File: src/rtl/sc_backg_pkg.sv
// sc_backg_pkg: shared state, shift-code and level encodings for the background-lane sequencer
package sc_backg_pkg;
    typedef enum logic [1:0] {IDLE, LOAD, MERGE, RUN} seqState_t;
    localparam logic [1:0] SHIFT_HOLD  = 2'b00;
    localparam logic [1:0] SHIFT_LEFT  = 2'b01;
    localparam logic [1:0] SHIFT_RIGHT = 2'b10;
    localparam logic [1:0] LEVEL0 = 2'd0;
    localparam logic [1:0] LEVEL1 = 2'd1;
    localparam logic [1:0] LEVEL2 = 2'd2;
    localparam logic [1:0] LEVEL3 = 2'd3;
endpackage

File: src/rtl/sc_backg_tick_prescaler.sv
// sc_backg_tick_prescaler: free-running divider emitting a one-cycle tick at count == period-1
module sc_backg_tick_prescaler #(
    parameter int PERIOD_WIDTH = 26
) (
    input  logic                    SC_LastRegBACKGTYPE_CLOCK_50,
    input  logic                    SC_LastRegBACKGTYPE_RESET_InHigh,
    input  logic                    clear,
    input  logic                    enable,
    input  logic [PERIOD_WIDTH-1:0] period,
    output logic                    tick
);
    logic [PERIOD_WIDTH-1:0] count;
    logic                    atEnd;

    assign atEnd = count == period - PERIOD_WIDTH'(1);
    // clear has priority so a tick coinciding with a level change or game over is dropped
    assign tick  = enable && !clear && atEnd;

    always_ff @(posedge SC_LastRegBACKGTYPE_CLOCK_50 or posedge SC_LastRegBACKGTYPE_RESET_InHigh) begin
        if (SC_LastRegBACKGTYPE_RESET_InHigh) count <= '0;
        else if (clear)                       count <= '0;
        else if (enable)                      count <= atEnd ? '0 : count + PERIOD_WIDTH'(1);
    end
endmodule

File: src/rtl/sc_backg_lane_sequencer.sv
// sc_backg_lane_sequencer: sequences start, level loads and paced scrolling of the last background lane register
module sc_backg_lane_sequencer
    import sc_backg_pkg::*;
#(
    parameter int         PERIOD_WIDTH = 26,
    parameter int         PERIOD_L0    = 25000000,
    parameter int         PERIOD_L1    = 18750000,
    parameter int         PERIOD_L2    = 12500000,
    parameter int         PERIOD_L3    = 6250000,
    parameter logic [3:0] LEVEL_DIR    = 4'b0101
) (
    input  logic       SC_LastRegBACKGTYPE_CLOCK_50,
    input  logic       SC_LastRegBACKGTYPE_RESET_InHigh,
    input  logic       start_InLow,
    input  logic       levelup_In,
    input  logic       gameover_In,
    input  logic       pause_In,
    output logic       clear_OutLow,
    output logic       load_OutLow,
    output logic       loadfinal_OutLow,
    output logic [1:0] shiftselection_OutBUS,
    output logic [1:0] transitioncounter_OutBUS,
    output logic       running_Out,
    output logic       levelwrap_Out
);
    seqState_t               state, nState;
    logic [1:0]              level, nLevel, dirCode;
    logic                    wrap, tick, prescClear, prescEnable;
    logic [PERIOD_WIDTH-1:0] period;

    assign period = level == LEVEL0 ? PERIOD_WIDTH'(PERIOD_L0) :
                    level == LEVEL1 ? PERIOD_WIDTH'(PERIOD_L1) :
                    level == LEVEL2 ? PERIOD_WIDTH'(PERIOD_L2) : PERIOD_WIDTH'(PERIOD_L3);
    assign dirCode     = LEVEL_DIR[level] ? SHIFT_LEFT : SHIFT_RIGHT;
    assign prescClear  = state != RUN || levelup_In || gameover_In;
    assign prescEnable = state == RUN && !pause_In;

    sc_backg_tick_prescaler #(.PERIOD_WIDTH(PERIOD_WIDTH)) prescaler (
        .SC_LastRegBACKGTYPE_CLOCK_50    (SC_LastRegBACKGTYPE_CLOCK_50),
        .SC_LastRegBACKGTYPE_RESET_InHigh(SC_LastRegBACKGTYPE_RESET_InHigh),
        .clear                           (prescClear),
        .enable                          (prescEnable),
        .period                          (period),
        .tick                            (tick)
    );

    always_comb begin
        nState = state;
        nLevel = level;
        wrap   = 1'b0;
        case (state)
            IDLE:    if (!start_InLow) begin nState = LOAD; nLevel = LEVEL0; end
            LOAD:    nState = MERGE;
            MERGE:   nState = RUN;
            RUN:     if (levelup_In) begin nState = LOAD; nLevel = level + 2'd1; wrap = level == LEVEL3; end
            default: nState = IDLE;
        endcase
        // game over outranks level-up in every active state
        if (gameover_In && state != IDLE) begin
            nState = IDLE;
            nLevel = LEVEL0;
            wrap   = 1'b0;
        end
    end

    // outputs are registered from the next state so every strobe is glitch-free
    always_ff @(posedge SC_LastRegBACKGTYPE_CLOCK_50 or posedge SC_LastRegBACKGTYPE_RESET_InHigh) begin
        if (SC_LastRegBACKGTYPE_RESET_InHigh) begin
            state                 <= IDLE;
            level                 <= LEVEL0;
            clear_OutLow          <= 1'b0;
            load_OutLow           <= 1'b1;
            loadfinal_OutLow      <= 1'b1;
            shiftselection_OutBUS <= SHIFT_HOLD;
            running_Out           <= 1'b0;
            levelwrap_Out         <= 1'b0;
        end else begin
            state                 <= nState;
            level                 <= nLevel;
            clear_OutLow          <= nState != IDLE;
            load_OutLow           <= nState != LOAD;
            loadfinal_OutLow      <= nState != MERGE;
            shiftselection_OutBUS <= tick ? dirCode : SHIFT_HOLD;
            running_Out           <= nState == RUN;
            levelwrap_Out         <= wrap;
        end
    end

    assign transitioncounter_OutBUS = level;
endmodule

File: config.mk
export PLATFORM = asap7
export DESIGN_NAME = sc_backg_lane_sequencer
export DESIGN_NICKNAME = d
export VERILOG_FILES = /design/src/rtl/sc_backg_pkg.sv /design/src/rtl/sc_backg_tick_prescaler.sv /design/src/rtl/sc_backg_lane_sequencer.sv
export SDC_FILE = /design/constraint.sdc
export NUM_CORES = 1
export LEC_CHECK = 0
export ABC_CLOCK_PERIOD_IN_PS = 360
export CORE_MARGIN = 1
export CORE_UTILIZATION = 50
export CORNER = TC
export CTS_CLUSTER_DIAMETER = 10
export CTS_CLUSTER_SIZE = 14
export DETAILED_ROUTE_END_ITERATION = 6
export DONT_BUFFER_PORTS = 1
export GPL_TIMING_DRIVEN = 0
export PLACE_DENSITY = 0.69
export SETUP_SLACK_MARGIN = 50.0
export SYNTH_ARGS = -nofsm -noshare
export SYNTH_HDL_FRONTEND = slang
export SYNTH_SLANG_ARGS = --single-unit
File: constraint.sdc
# times in ps, capacitances in fF
create_clock -name SC_LastRegBACKGTYPE_CLOCK_50 -period 360 [get_ports SC_LastRegBACKGTYPE_CLOCK_50]
set_input_delay 54 -clock SC_LastRegBACKGTYPE_CLOCK_50 [delete_from_list [all_inputs] [get_ports SC_LastRegBACKGTYPE_CLOCK_50]]
set_output_delay 54 -clock SC_LastRegBACKGTYPE_CLOCK_50 [all_outputs]
set_load 0.5 [all_outputs]
After elaboration in Yosys (flattened, before gate mapping)
Index checks and enable logic that the tools add are counted.
{"block": "totals", "ff_bits": 37, "input_bits": 6, "output_inout_bits": 9, "word_cells": 62}
{"block": "op_classes", "add_sub_neg": 3, "order_cmp": 1, "eq_ne": 13, "mux": 21, "n_reduce_logical": 15}
{"cell": "26-bit 2-to-1 mux", "n": 3}
{"cell": "25-bit 2-to-1 mux", "n": 2}
{"cell": "26-bit by 1-bit adder with 26-bit output, second input constant", "n": 1}
{"cell": "26-bit == test", "n": 1}
{"cell": "25-bit by 1-bit subtractor with 26-bit output, second input constant", "n": 1}
{"cell": "24-bit 2-to-1 mux", "n": 1}
{"cell": "2-bit 2-to-1 mux", "n": 8}
{"cell": "2-bit == test, second input constant", "n": 5}
{"cell": "2-bit case mux with 4 select lines", "n": 1}
{"cell": "2-bit nonzero test", "n": 3}
{"cell": "2-bit by 1-bit == test with 1-bit output, second input constant", "n": 2}
{"cell": "1-bit logical AND", "n": 4}
{"cell": "2-bit logical NOT", "n": 2}
{"cell": "1-bit 2-to-1 mux", "n": 4}
{"cell": "2-bit inequality test, second input constant", "n": 2}
{"cell": "2-bit case mux with 2 select lines", "n": 1}
{"cell": "2-bit by 3-bit less-than comparator with 1-bit output, second input constant", "n": 1}
{"cell": "3-bit by 2-bit inequality test with 1-bit output, second input constant", "n": 1}
{"cell": "3-bit inequality test, second input constant", "n": 1}
{"cell": "3-bit AND reduction", "n": 1}
{"cell": "3-bit nonzero test", "n": 1}
{"cell": "2-bit by 1-bit adder with 2-bit output, second input constant", "n": 1}
{"cell": "1-bit binary-select mux with 2-bit select", "n": 1}
{"cell": "1-bit logical NOT", "n": 2}
{"cell": "other kinds (2)", "n": 3}

Logic depth before layout (Yosys ltp)
Gate-level depths: netlist of run 1.
{"block": "depth", "ltp_word": 9, "depth_mapped": 8, "mapped_depth_nobuf": 6}

By module
Synthesis of run 1 repeated with hierarchy kept, for this count alone.
{"block": "hier_totals", "hier_cells": 365, "hier_area_um2": 46.962}
{"mod": "sc_backg_tick_prescaler", "n_inst": 1, "cells_each": 305, "area_per_inst_um2": 39.191, "seq_area_each_um2": 9.856}
{"mod": "sc_backg_lane_sequencer", "n_inst": 1, "cells_each": 60, "area_per_inst_um2": 7.771, "seq_area_each_um2": 4.170}

Worst setup path before layout of run 1
Ideal clock, no wire load.
{"block": "synth_path", "path_kind": "flip-flop to flip-flop", "startpoint": "register prescaler.count[10]", "endpoint": "register prescaler.count[24]", "arrival_time_ps": 320.1, "required_ps": 340.1, "path_slack_ps": 20.0, "stages_incl_launch_ff": 7, "synth_period_minus_slack_ps": 340.0, "cell_sequence": "DFFASRHQNx1 -> OR4x1 -> OR4x1 -> OR4x1 -> OR3x1 -> XOR2x2 -> AND3x2"}
{"block": "synth_via", "elab_chain_len": 4}
{"item": "from (decl)", "line": "sc_backg_tick_prescaler.sv:12", "rtl": "logic [PERIOD_WIDTH-1:0] count;"}
{"item": "from (signal assigned)", "line": "sc_backg_tick_prescaler.sv:22", "rtl": "else if (enable) count <= atEnd ? '0 : count + PERIOD_WIDTH'(1);"}
{"item": "26-bit by 1-bit adder with 26-bit output / 26-bit == test (equally long branches)", "line": "sc_backg_tick_prescaler.sv:22, sc_backg_tick_prescaler.sv:15"}
{"item": "26-bit 2-to-1 mux (*) (2 in series)", "line": "sc_backg_tick_prescaler.sv:22"}
{"item": "26-bit 2-to-1 mux (*)", "line": "sc_backg_tick_prescaler.sv:21", "rtl": "else if (clear) count <= '0;"}
Mark *: on every way between the ends. The rest lies on a longest branch, timed or not. The select of a mux whose other input is x is not followed.
A chain may end at the register's enable or synchronous reset.

Worst setup path after layout of run 1
{"block": "layout_path", "startpoint": "register prescaler.count[2]", "endpoint": "register prescaler.count[14]"}
The elaborated chain is that of the path after synthesis.

==> results of run 1 <==
-- flip-flops by register name, summed over array words and instances (netlist names), 2 cells and up --
register                  flops
prescaler.count              26
state                         2
transitioncounter_OutBUS      2
shiftselection_OutBUS         2
-- final timing paths --
kind | to | cells past startpoint | start
max reg2reg | prescaler.count[14] | 7 | prescaler.count[2]
min in group asynchronous | shiftselection_OutBUS[0] | 2 | SC_LastRegBACKGTYPE_RESET_InHigh
min | prescaler.count[0] | 2 | pause_In
max in group asynchronous | load_OutLow | 3 | SC_LastRegBACKGTYPE_RESET_InHigh
min reg2reg | prescaler.count[2] | 2 | prescaler.count[2]
max | prescaler.count[14] | 7 | prescaler.count[2]
-- worst max-delay path, stage by stage (launching register included) --
cell	delay, ps
DFFASRHQNx1	73
OR4x2	51
OR3x1	39
OR2x2	28
BUFx6f	18
OR3x1	38
XOR2x2	38
AND3x1	24
-- layer usage --
layer | wire, um | up-vias
M7 | 0 | -
M6 | 0 | 0
M5 | 25 | 0
M4 | 48 | 27
M3 | 262 | 113
M2 | 197 | 1126
M1 | - | 795
-- final cells by class --
class	instances	area share (%)
buffer	8	2.31
clock buffer	6	1.55
clock inverter	2	0.398
inverter	22	2.79
multi-input combinational	131	37.8
sequential	37	38.3
tap	56	4.46
tie	37	4.42
timing repair buffer	31	8.00
-- synthesized netlist by cell type (all sizes together) --
cell type / instances
AOI211: 1
AND2: 6
OR4: 15
OR2: 11
OR3: 16
XNOR2: 3
AND4: 11
AND3: 17
BUF: 8
OR5: 1
NAND2: 6
OAI21: 10
TIEHI: 1
INV: 22
AOI22: 1
OA21: 3
XOR2: 10
NAND3: 1
AO21: 7
NOR3: 2
AO22: 2
DFFASRHQN: 37
NOR2: 8
-- logic make-up after synthesis --
logic type	share of synthesized area, %
and+or+nand+nor	30.2
DFF	47.6
buffers and inverters	5.84
AOI/OAI and AO/OA	9.06
xor gates and xnor gates	7.08
other	0.149
-- power breakdown --
group          switching, uW  internal [uW]
clock network           41.3           28.0
registers               2.10           76.2
logic                   16.8           10.6
-- through the flow --
| step | area, sq um | hold WS [ps] | instances | setup slack [ps] |
|---|---|---|---|---|
| final | 36.6 | 7.40 | 330 | 33.2 |
| after global routing | 36.6 | 4.63 | 330 | 27.1 |
| after CTS | 35.6 | 1.56 | 322 | 34.0 |
| after detailed placement | 32.7 | 57.7 | 291 | 1.09 |
| after global placement | 32.7 | 58.1 | 291 | 3.42 |
| after floorplan | 31.1 | 55.4 | 235 | 22.1 |
-- what timing repair did --
action,in CTS,in global routing
hold endpoints to repair,1,20
setup buffers,21,4
endpoints found under the setup margin,21,21
hold buffers,1,2
gates resized for setup,7,7
gates cloned,1,1
pin swaps,16,6
==> metrics.md, run 1 <==
| Metric | Value |
|---|---|
| Via count | `2,061` |
| Top cell type's share of synthesized area | `between 40 and 50%` |
| Critical path capture point type | `flop` |
| M4 GRT Util | `under 10%` |
| Worst Clk Skew | `between 5 and 6 ps` |
| Dpl hpwl | `about 350 um` |
| NumNets Final | `around 280` |
| Filler cells | `approximately 300` |
| Number of DRC markers in iteration 0 | `between 40 and 50` |
| Clk Latency, worst-skew pair | `roughly 54 ps` |
| Fin util | `a little under two thirds` |
| Initial core utilization | `around half` |
| Ratio of cells with drive above 1 in the final layout | `between 30% and 40%` |
| Syn avg cell area | `about 0.15 sq um` |
| Clk sinks | `37` |
| Part of the Yosys area used for sequential elements | `a little under half` |
| Cells after Synth | `199` |
| Register Area | `between 10 and 15 sq um` |
| Final hold vios | `0` |
| TritonCTS clock tree | `done` |
| CTS H-tree depth | `2` |
| Post-layout min period | `327 ps` |
| Arr. time, crit path | `approximately 360 ps` |
| Fmax | `3060 MHz` |
| Footprint of the multi-input gates | `13.8 sq um` |
| Global-route wire length before repair | `a little under 900 um` |
| Cell taking the most area after synthesis | `DFFASRHQNx1` |
| Req. time, crit path | `a little under 400 ps` |
| Vias per cell | `about 6.2` |
| Synthesis Warnings | `1` |
| Die Footprint | `roughly 94 sq um` |
| Commonest non-fill, non-tap cells in the layout | `DFFASRHQNx1 (37), TIEHIx1 (37), BUFx3 (25)` |
| Netlist cell types | `29` |
| HP Class | `input pin to flop` |
| Drt first pass iters | `3` |
| Max-cap violations | `0` |
| Setup_tns | `0 ps` |
| Total power | `175 uW` |
| Die X | `9.67 um` |
| Gpl congestion | `0.516` |
| Chip height | `a little under 10 um` |
| Port bufs | `0` |
| Rel. slew slack | `73.0%` |
| Final worst path period share | `a little over 90%` |
| Routed wire per std cell | `between 1.5 and 2 um` |
| Maximum fanout along the worst path | `4` |
| Flops & latches, synth | `37` |
| Clock Path Buffers | `2` |
| Clock transition at path regs | `~34 ps` |
| Cell Rows | `28` |
| Synthesis-to-layout area growth | `24.4%` |
| RSZ-0062 raised after global routing | `true` |
| Synthesized area | `roughly 29 sq um` |
| M2 GRT Util | `about 17%` |
| Routed WL | `between 500 and 600 um` |
| Power per cell area | `about 4800 nW/um^2` |
| # IOs | `15` |
| Cell leakage power | `~0.030 uW` |
| Max VDD drop | `1.12 mV` |
| Vias in the first global route | `1,935` |
| Inserted Diodes | `0` |
| GRT busiest layer | `M2` |
| DRC viols | `0` |
| Reg2Reg Setup Slack | `roughly 33 ps` |
| Final ANT Viol Nets | `0` |
| Final setup violating endpoints | `0` |
| Core Area | `about 58 sq um` |
| GR Util M3 | `between 10% and 20%` |
| GRT overflow | `0` |
| Total track usage | `between 7 and 8%` |
| Setup CP Type | `flop to flop` |
| Largest net degree at the start of global routing | `38` |
| Status | `finished, final reports clean` |
| Pins over their slew limit | `0` |
| Worst Setup Start Kind | `flop` |
| Worst-margin pin slew | `86.4 ps` |
| Top cells by area, synth | `DFFASRHQNx1 (48%), XOR2x2 (5.4%), OR4x1 (5.2%), OR3x1 (4.8%), AND3x1 (4.2%)` |
| CTS buffer count | `5` |
| Clock root buffer | `BUFx2` |
No activity file was read; power rests on OpenSTA's default activity.
==> inputs of run 2 (changes only) <==
--- a/config.mk
+++ b/config.mk
@@ -14,8 +14,9 @@
 export DETAILED_ROUTE_END_ITERATION = 6
 export DONT_BUFFER_PORTS = 1
 export GPL_TIMING_DRIVEN = 0
-export PLACE_DENSITY = 0.69
+export PLACE_DENSITY = 0.77
 export SETUP_SLACK_MARGIN = 50.0
+export SLEW_MARGIN = 20
 export SYNTH_ARGS = -nofsm -noshare
 export SYNTH_HDL_FRONTEND = slang
 export SYNTH_SLANG_ARGS = --single-unit
==> run 2 against run 1 <==
Net effect: sequential power decreased by 0.8%; final cell count unchanged; die area unchanged; sequential cell count unchanged; sequential share of layout area increased by 0.20 points; global-route usage decreased by 0.29 points; hold slack got worse by 0.094 ps; wire length increased by 0.37%; highest routed layer unchanged; clock power decreased by 9.5%; first-iteration DRC count increased by 49%; register-to-register slack improved by 4 ps; non-clock buffer count unchanged.
==> metrics.md, run 2 (synthesized netlist as in run 1, its figures left out) <==
| Metric | Value |
|---|---|
| Status | `finished, final reports clean` |
| Worst Setup Start Kind | `flop` |
| Power per cell area | `~4600 nW/um^2` |
| Most repeated library cell on the critical path | `OR3x1` |
| Worst Clk Skew | `5.81 ps` |
| R2r startpoint | `prescaler.count[3]` |
| Synthesis-to-layout area growth | `23.7%` |
| Inserted Diodes | `0` |
| RSZ-0062 raised after global routing | `true` |
| Maximum fanout along the worst path | `4` |
| Hold slack | `roughly 7.3 ps` |
| Die Footprint | `roughly 94 sq um` |
| Fmax | `approximately 3100 MHz` |
| TritonCTS clock tree | `done` |
| Core Area | `57.6 sq um` |
| Ratio of cells with drive above 1 in the final layout | `between 30% and 40%` |
| Req. time, crit path | `roughly 400 ps` |
| # IOs | `15` |
| Port bufs | `0` |
| Routed WL | `roughly 540 um` |
| GRT overflow | `0` |
| Max-cap violations | `0` |
| Cell with the largest stage delay on the worst path | `DFFASRHQNx1` |
| HP Class | `input pin to flop` |
| Family with the most delay on the worst path | `simple AND/OR/NAND/NOR gates` |
| Worst min-delay path startpoint | `pause_In` |
| Register-to-Register Path Depth | `7` |
| Final hold vios | `0` |
| Max FFs per register | `26` |
| Final worst path period share | `between 80% and 90%` |
| Die X | `slightly below 10 um` |
| Critical path capture point type | `flop` |
| Total track usage | `7.48%` |
| CP peak stage delay | `between 60 and 70 ps` |
| DRC viols | `0` |
| Global-route wire length before repair | `approximately 860 um` |
| Routed wire per std cell | `roughly 1.6 um` |
| Place WS | `between 4 and 5 ps` |
| Worst-margin pin slew | `around 160 ps` |
| Cell Rows | `28` |
| Fin util | `about 63%` |
| Vias in the first global route | `1,916` |
| Reg2Reg Setup Slack | `about 37 ps` |
| Rel. slew slack | `between 40% and 50%` |
| Reg2reg end | `prescaler.count[14]` |
| Final setup violating endpoints | `0` |
| Largest net degree at the start of global routing | `38` |
| Largest register by flop count | `prescaler.count` |
| Via count | `about 2.1k` |
| Final ANT Viol Nets | `0` |
| Commonest non-fill, non-tap cells in the layout | `DFFASRHQNx1 (37), TIEHIx1 (37), BUFx3 (27)` |
| Setup WS post-layout | `37.4 ps` |
| Vias per cell | `6.48` |
| Max VDD drop | `about 1.1 mV` |
| Clk sinks | `37` |
| Setup_tns | `0 ps` |
| Clk Latency, worst-skew pair | `55 ps` |
| Arr. time, crit path | `approximately 360 ps` |
| WP buf/inv | `1` |
| Number of DRC markers in iteration 0 | `70` |
| WP depth | `7` |
| Cell leakage power | `0.0301 uW` |
| Clock transition at path regs | `approximately 36 ps` |
| Total power | `167 uW` |
| Clock Path Buffers | `2` |
| Gpl congestion | `0.553` |
| Filler cells | `around 290` |
| NumNets Final | `279` |
| Drt first pass iters | `4` |
| CP cell instances | `OR4x2, OR3x1, OR2x2, BUFx6f, OR3x1, XOR2x2, AND3x1` |
| CTS H-tree depth | `2` |
| Setup CP Type | `flop to flop` |
| Worst Hold Depth | `2` |
| CTS buffer count | `5` |
| Chip height | `a little under 10 um` |
| Post-layout min period | `~320 ps` |
| Pins over their slew limit | `0` |
| Initial core utilization | `about half` |
| Hold worst-path end | `prescaler.count[0]` |
| Clock root buffer | `BUFx2` |
| Dpl hpwl | `roughly 350 um` |
==> run 2: cell type report <==
cell class / instances / area (sq um) / area share (%)
clock buffer: 5 / 0.365 / 1.00
timing repair buffer: 31 / 2.86 / 7.84
multi-input combinational: 131 / 13.8 / 37.8
clock inverter: 3 / 0.262 / 0.720
tie: 37 / 1.62 / 4.44
tap: 56 / 1.63 / 4.48
sequential: 37 / 14.0 / 38.5
buffer: 8 / 0.860 / 2.36
inverter: 22 / 1.04 / 2.84
==> run 2: what timing repair did <==
item,4_1_cts,5_1_grt
hold endpoints to repair,1,1
hold buffers,1,1
pin swaps,16,6
setup endpoints to repair,21,21
gates cloned,1,1
setup buffers,20,7
gates resized for setup,6,10
==> run 2: layer usage <==
layer	global-route usage [%]	routed length [um]	vias up
M7	0	0	-
M2	16.4	187	1160
M6	0	0	0
M5	2.40	18	0
M1	-	-	795
M3	15.5	268	163
M4	2.16	62	22
==> run 2: stage by stage <==
stage                     cell area, sq um  std cells
after floorplan                       31.1        235
after global placement                32.7        291
after detailed placement              32.7        291
after CTS                             35.5        321
after global routing                  36.4        330
final                                 36.4        330
==> run 2: how the worst max path moves through the flow <==
stage | to | slack (ps) | from
after floorplan | prescaler.count[20] | 22 | prescaler.count[0]
after detailed placement | prescaler.count[20] | 4 | prescaler.count[0]
after global placement | prescaler.count[20] | 5 | prescaler.count[0]
after global routing | prescaler.count[20] | 28 | prescaler.count[1]
final | prescaler.count[14] | 37 | prescaler.count[3]
after CTS | prescaler.count[14] | 32 | prescaler.count[1]
==> run 2: where the power goes <==
group          internal [uW]  switching, uW  leakage [uW]
registers               76.1           1.58       0.00539
logic                   9.41           17.0        0.0241
clock network           18.5           44.2      0.000648
total                    104           62.8        0.0301
==> inputs of run 3 (changes only) <==
--- a/config.mk
+++ b/config.mk
@@ -5,7 +5,8 @@
 export SDC_FILE = /design/constraint.sdc
 export NUM_CORES = 1
 export LEC_CHECK = 0
-export ABC_CLOCK_PERIOD_IN_PS = 360
+export ABC_CLOCK_PERIOD_IN_PS = 290
+export CAP_MARGIN = 20
 export CORE_MARGIN = 1
 export CORE_UTILIZATION = 50
 export CORNER = TC
@@ -14,9 +15,11 @@
 export DETAILED_ROUTE_END_ITERATION = 6
 export DONT_BUFFER_PORTS = 1
 export GPL_TIMING_DRIVEN = 0
-export PLACE_DENSITY = 0.77
+export PLACE_DENSITY = 0.79
 export SETUP_SLACK_MARGIN = 50.0
 export SLEW_MARGIN = 20
 export SYNTH_ARGS = -nofsm -noshare
 export SYNTH_HDL_FRONTEND = slang
+export SYNTH_HIERARCHICAL = 1
+export SYNTH_MINIMUM_KEEP_SIZE = 0
 export SYNTH_SLANG_ARGS = --single-unit
==> constraint.sdc (replaced) <==
# times in ps, capacitances in fF
create_clock -name SC_LastRegBACKGTYPE_CLOCK_50 -period 290 [get_ports SC_LastRegBACKGTYPE_CLOCK_50]
set_input_delay 43.5 -clock SC_LastRegBACKGTYPE_CLOCK_50 [delete_from_list [all_inputs] [get_ports SC_LastRegBACKGTYPE_CLOCK_50]]
set_output_delay 43.5 -clock SC_LastRegBACKGTYPE_CLOCK_50 [all_outputs]
set_load 0.5 [all_outputs]
==> run 3 against run 2 <==
Net effect: hold slack got worse by 5.1 ps; via count grew 68%; utilization down 0.44 points; the flow now finishes with violations (negative setup slack); highest routed layer unchanged; critical path depth up 6; count of clock-buffer cells in the layout rose by 1; critical endpoint is now shiftselection_OutBUS[1]; sequential power increased by 33%; total power rose by 150%; synthesized cell count is 83% higher.
==> metrics.md, run 3 <==
| Metric | Value |
|---|---|
| Maximum fanout along the worst path | `4` |
| Vias in the first global route | `roughly 3.2k` |
| Die X | `roughly 12 um` |
| Initial core utilization | `between 50 and 60%` |
| Top cell type's share of synthesized area | `roughly 30%` |
| Core Area | `90.8 sq um` |
| Ratio of cells with drive above 1 in the final layout | `about a third` |
| Setup CP Type | `flop to flop` |
| Synthesis Warnings | `33` |
| Cell with the largest stage delay on the worst path | `DFFASRHQNx1` |
| Family with the most delay on the worst path | `simple AND/OR/NAND/NOR gates` |
| Worst Clk Skew | `roughly 7.7 ps` |
| Vias per cell | `6.48` |
| WP depth | `13` |
| WP buf/inv | `3` |
| CTS buffer count | `5` |
| Top cells by count, synth | `INVx1 (49), DFFASRHQNx1 (37), OR3x1 (34)` |
| Dpl cell area | `approximately 53 sq um` |
| Violated checks | `negative setup slack` |
| Max FFs per register | `26` |
| Total power | `just over 400 uW` |
| # IOs | `15` |
| Post-layout min period | `about 470 ps` |
| Rel. slew slack | `between 70% and 80%` |
| Req. time, crit path | `between 300 and 400 ps` |
| Flops & latches, synth | `37` |
| Status | `finished, violations left` |
| Final ANT Viol Nets | `0` |
| Synthesized area | `approximately 47 sq um` |
| Power per cell area | `7270 nW/um^2` |
| Commonest non-fill, non-tap cells in the layout | `TIEHIx1 (58), INVx1 (45), DFFASRHQNx1 (37)` |
| Inserted Diodes | `0` |
| TritonCTS clock tree | `done` |
| Gpl congestion | `0.545` |
| Final Instance Area | `approximately 57 sq um` |
| Dpl hpwl | `between 600 and 700 um` |
| Cell Rows | `35` |
| Worst Setup SP | `transitioncounter_OutBUS[1]` |
| Reg2reg end | `shiftselection_OutBUS[1]` |
| Register-to-Register Path Depth | `13` |
| Synthesis-to-layout area growth | `21.6%` |
| Syn avg cell area | `between 0.1 and 0.15 sq um` |
| Crit path to | `shiftselection_OutBUS[1]` |
| Final hold vios | `0` |
| Commonest non-fill, non-tap cell in the layout | `TIEHIx1` |
| Final worst path period share | `162%` |
| Max VDD drop | `around 3.8 mV` |
| Top cells by area, synth | `DFFASRHQNx1 (30%), OR3x1 (6.3%), XNOR2x2 (6.1%), XOR2x2 (6.1%), INVx1 (4.6%)` |
| R2r startpoint | `transitioncounter_OutBUS[1]` |
| DRC viols | `0` |
| Count leader, synth | `INVx1` |
| Worst-margin pin slew | `approximately 95 ps` |
| Routed WL | `slightly above 900 um` |
| Cells after Synth | `between 300 and 400` |
| Most repeated library cell on the critical path | `AND5x1` |
| Ys async rst share | `between 90% and 100%` |
| Port bufs | `0` |
| Pins over their slew limit | `0` |
| CTS H-tree depth | `2` |
| Drt first pass iters | `4` |
| Clk sinks | `37` |
| Clock transition at path regs | `~39 ps` |
| Setup WS post-layout | `-180 ps` |
| Fmax | `roughly 2100 MHz` |
| RSZ-0062 raised after global routing | `true` |
| Clock root buffer | `BUFx2` |
| Main flop type after synthesis | `DFFASRHQNx1` |
| Arr. time, crit path | `511 ps` |
| Cell taking the most area after synthesis | `DFFASRHQNx1` |
| Global-route wire length before repair | `1.47 mm` |
| Clk Latency, worst-skew pair | `roughly 55 ps` |
| Largest net degree at the start of global routing | `27` |
| Number of DRC markers in iteration 0 | `98` |
| Routed wire per std cell | `between 1.5 and 2 um` |
| Chip height | `roughly 12 um` |
| Place WS | `-253 ps` |
| Critical path capture point type | `flop` |
| Clock Path Buffers | `2` |
| Largest register by flop count | `prescaler/count` |
| Worst Setup Start Kind | `flop` |
| HP Class | `input pin to async pin` |
| Total track usage | `between 8 and 9%` |
| Max-cap violations | `0` |
| Final setup violating endpoints | `28` |
| Die Footprint | `about 140 sq um` |
| Cell leakage power | `0.0462 uW` |
| Via count | `between 3k and 4k` |
| Part of the Yosys area used for sequential elements | `29.9%` |
| GRT overflow | `0` |
| CP peak stage delay | `between 80 and 90 ps` |
| Reg2Reg Setup Slack | `-180 ps` |
| NumNets Final | `roughly 500` |
| CP cell instances | `BUFx3, NAND2x2, AND2x4, INVx3, OR4x2, OR3x1, XNOR2x2, AND5x1, AND5x1, AND5x2, BUFx6f, AND3x4, AND2x2` |
| Netlist cell types | `38` |
==> run 3: cell count changes after synthesis, moves of 12 or more <==
| cell | delta |
|---|---|
| INVx1 | +29 |
| OR3x1 | +18 |
| XNOR2x2 | +15 |
| BUFx2 | +13 |
| NAND2x1 | +12 |
==> run 3: worst min path at each step <==
stage	slack, ps	cells after the start	endpoint
floorplan	46	1	clear_OutLow
global placement	49	1	state[0]
detailed placement	50	1	state[0]
CTS	3	2	state[0]
global route	2	3	prescaler/count[23]
finish	2	3	prescaler/count[23]
==> run 3: cell families (layout without fill, tap and decap cells) <==
group	after synthesis	in the layout	synth area share [%]
other cells	3	82	0.279
compound gates	74	74	20.0
xor+xnor	37	37	12.7
buf+inv	69	108	7.76
flops	37	37	29.9
simple gates	145	145	29.5
==> run 3: through the flow <==
step / std cells / utilization, % / TNS, ps / hold slack [ps]
6_report: 553 / 62.9 / -4924 / 2.18
3_5_place_dp: 514 / 58.6 / -6558 / 50.1
3_3_place_gp: 514 / 58.6 / -6489 / 49.4
5_1_grt: 553 / 62.9 / -5164 / 1.73
2_1_floorplan: 444 / - / -5476 / 46.3
4_1_cts: 542 / 61.6 / -4838 / 3.33
==> run 3: worst min-delay path, stage by stage <==
cell	delay [ps]
BUFx2	15
INVx1	11
BUFx6f	22
==> run 3: layout make-up <==
class / count / area (sq um)
Buffer: 20 / 1.74
Tap cell: 70 / 2.04
Multi-Input combinational cell: 256 / 29.8
Timing Repair Buffer: 32 / 3.00
Clock inverter: 1 / 0.0875
Clock buffer: 6 / 0.539
Sequential cell: 37 / 14.0
Fill cell: 474 / 33.7
Tie cell: 82 / 3.59
Inverter: 49 / 2.30
==> run 3: what timing repair did <==
action                                  in CTS  in global routing
endpoints found under the hold margin       15                  5
endpoints found under the setup margin      30                 31
gates cloned                                 1                  0
setup buffers                               17                  7
gates resized for setup                      6                  2
pin swaps                                    6                  2
hold buffers                                 3                  2
==> run 3: where the power goes <==
group	switching, uW	internal (uW)
combinational	113	116
sequential	4.93	98.4
clock	51.6	30.9
==> run 3: metal layers <==
metal	share of wire, %	wire length (um)	vias to the layer above	global-route usage (%)
M7	0	0	-	0
M1	-	-	1414	-
M3	52	478	173	17.6
M6	0	0	0	0
M5	1.5	14	0	1.58
M4	8.6	79	10	1.26
M2	38	345	1989	19.3
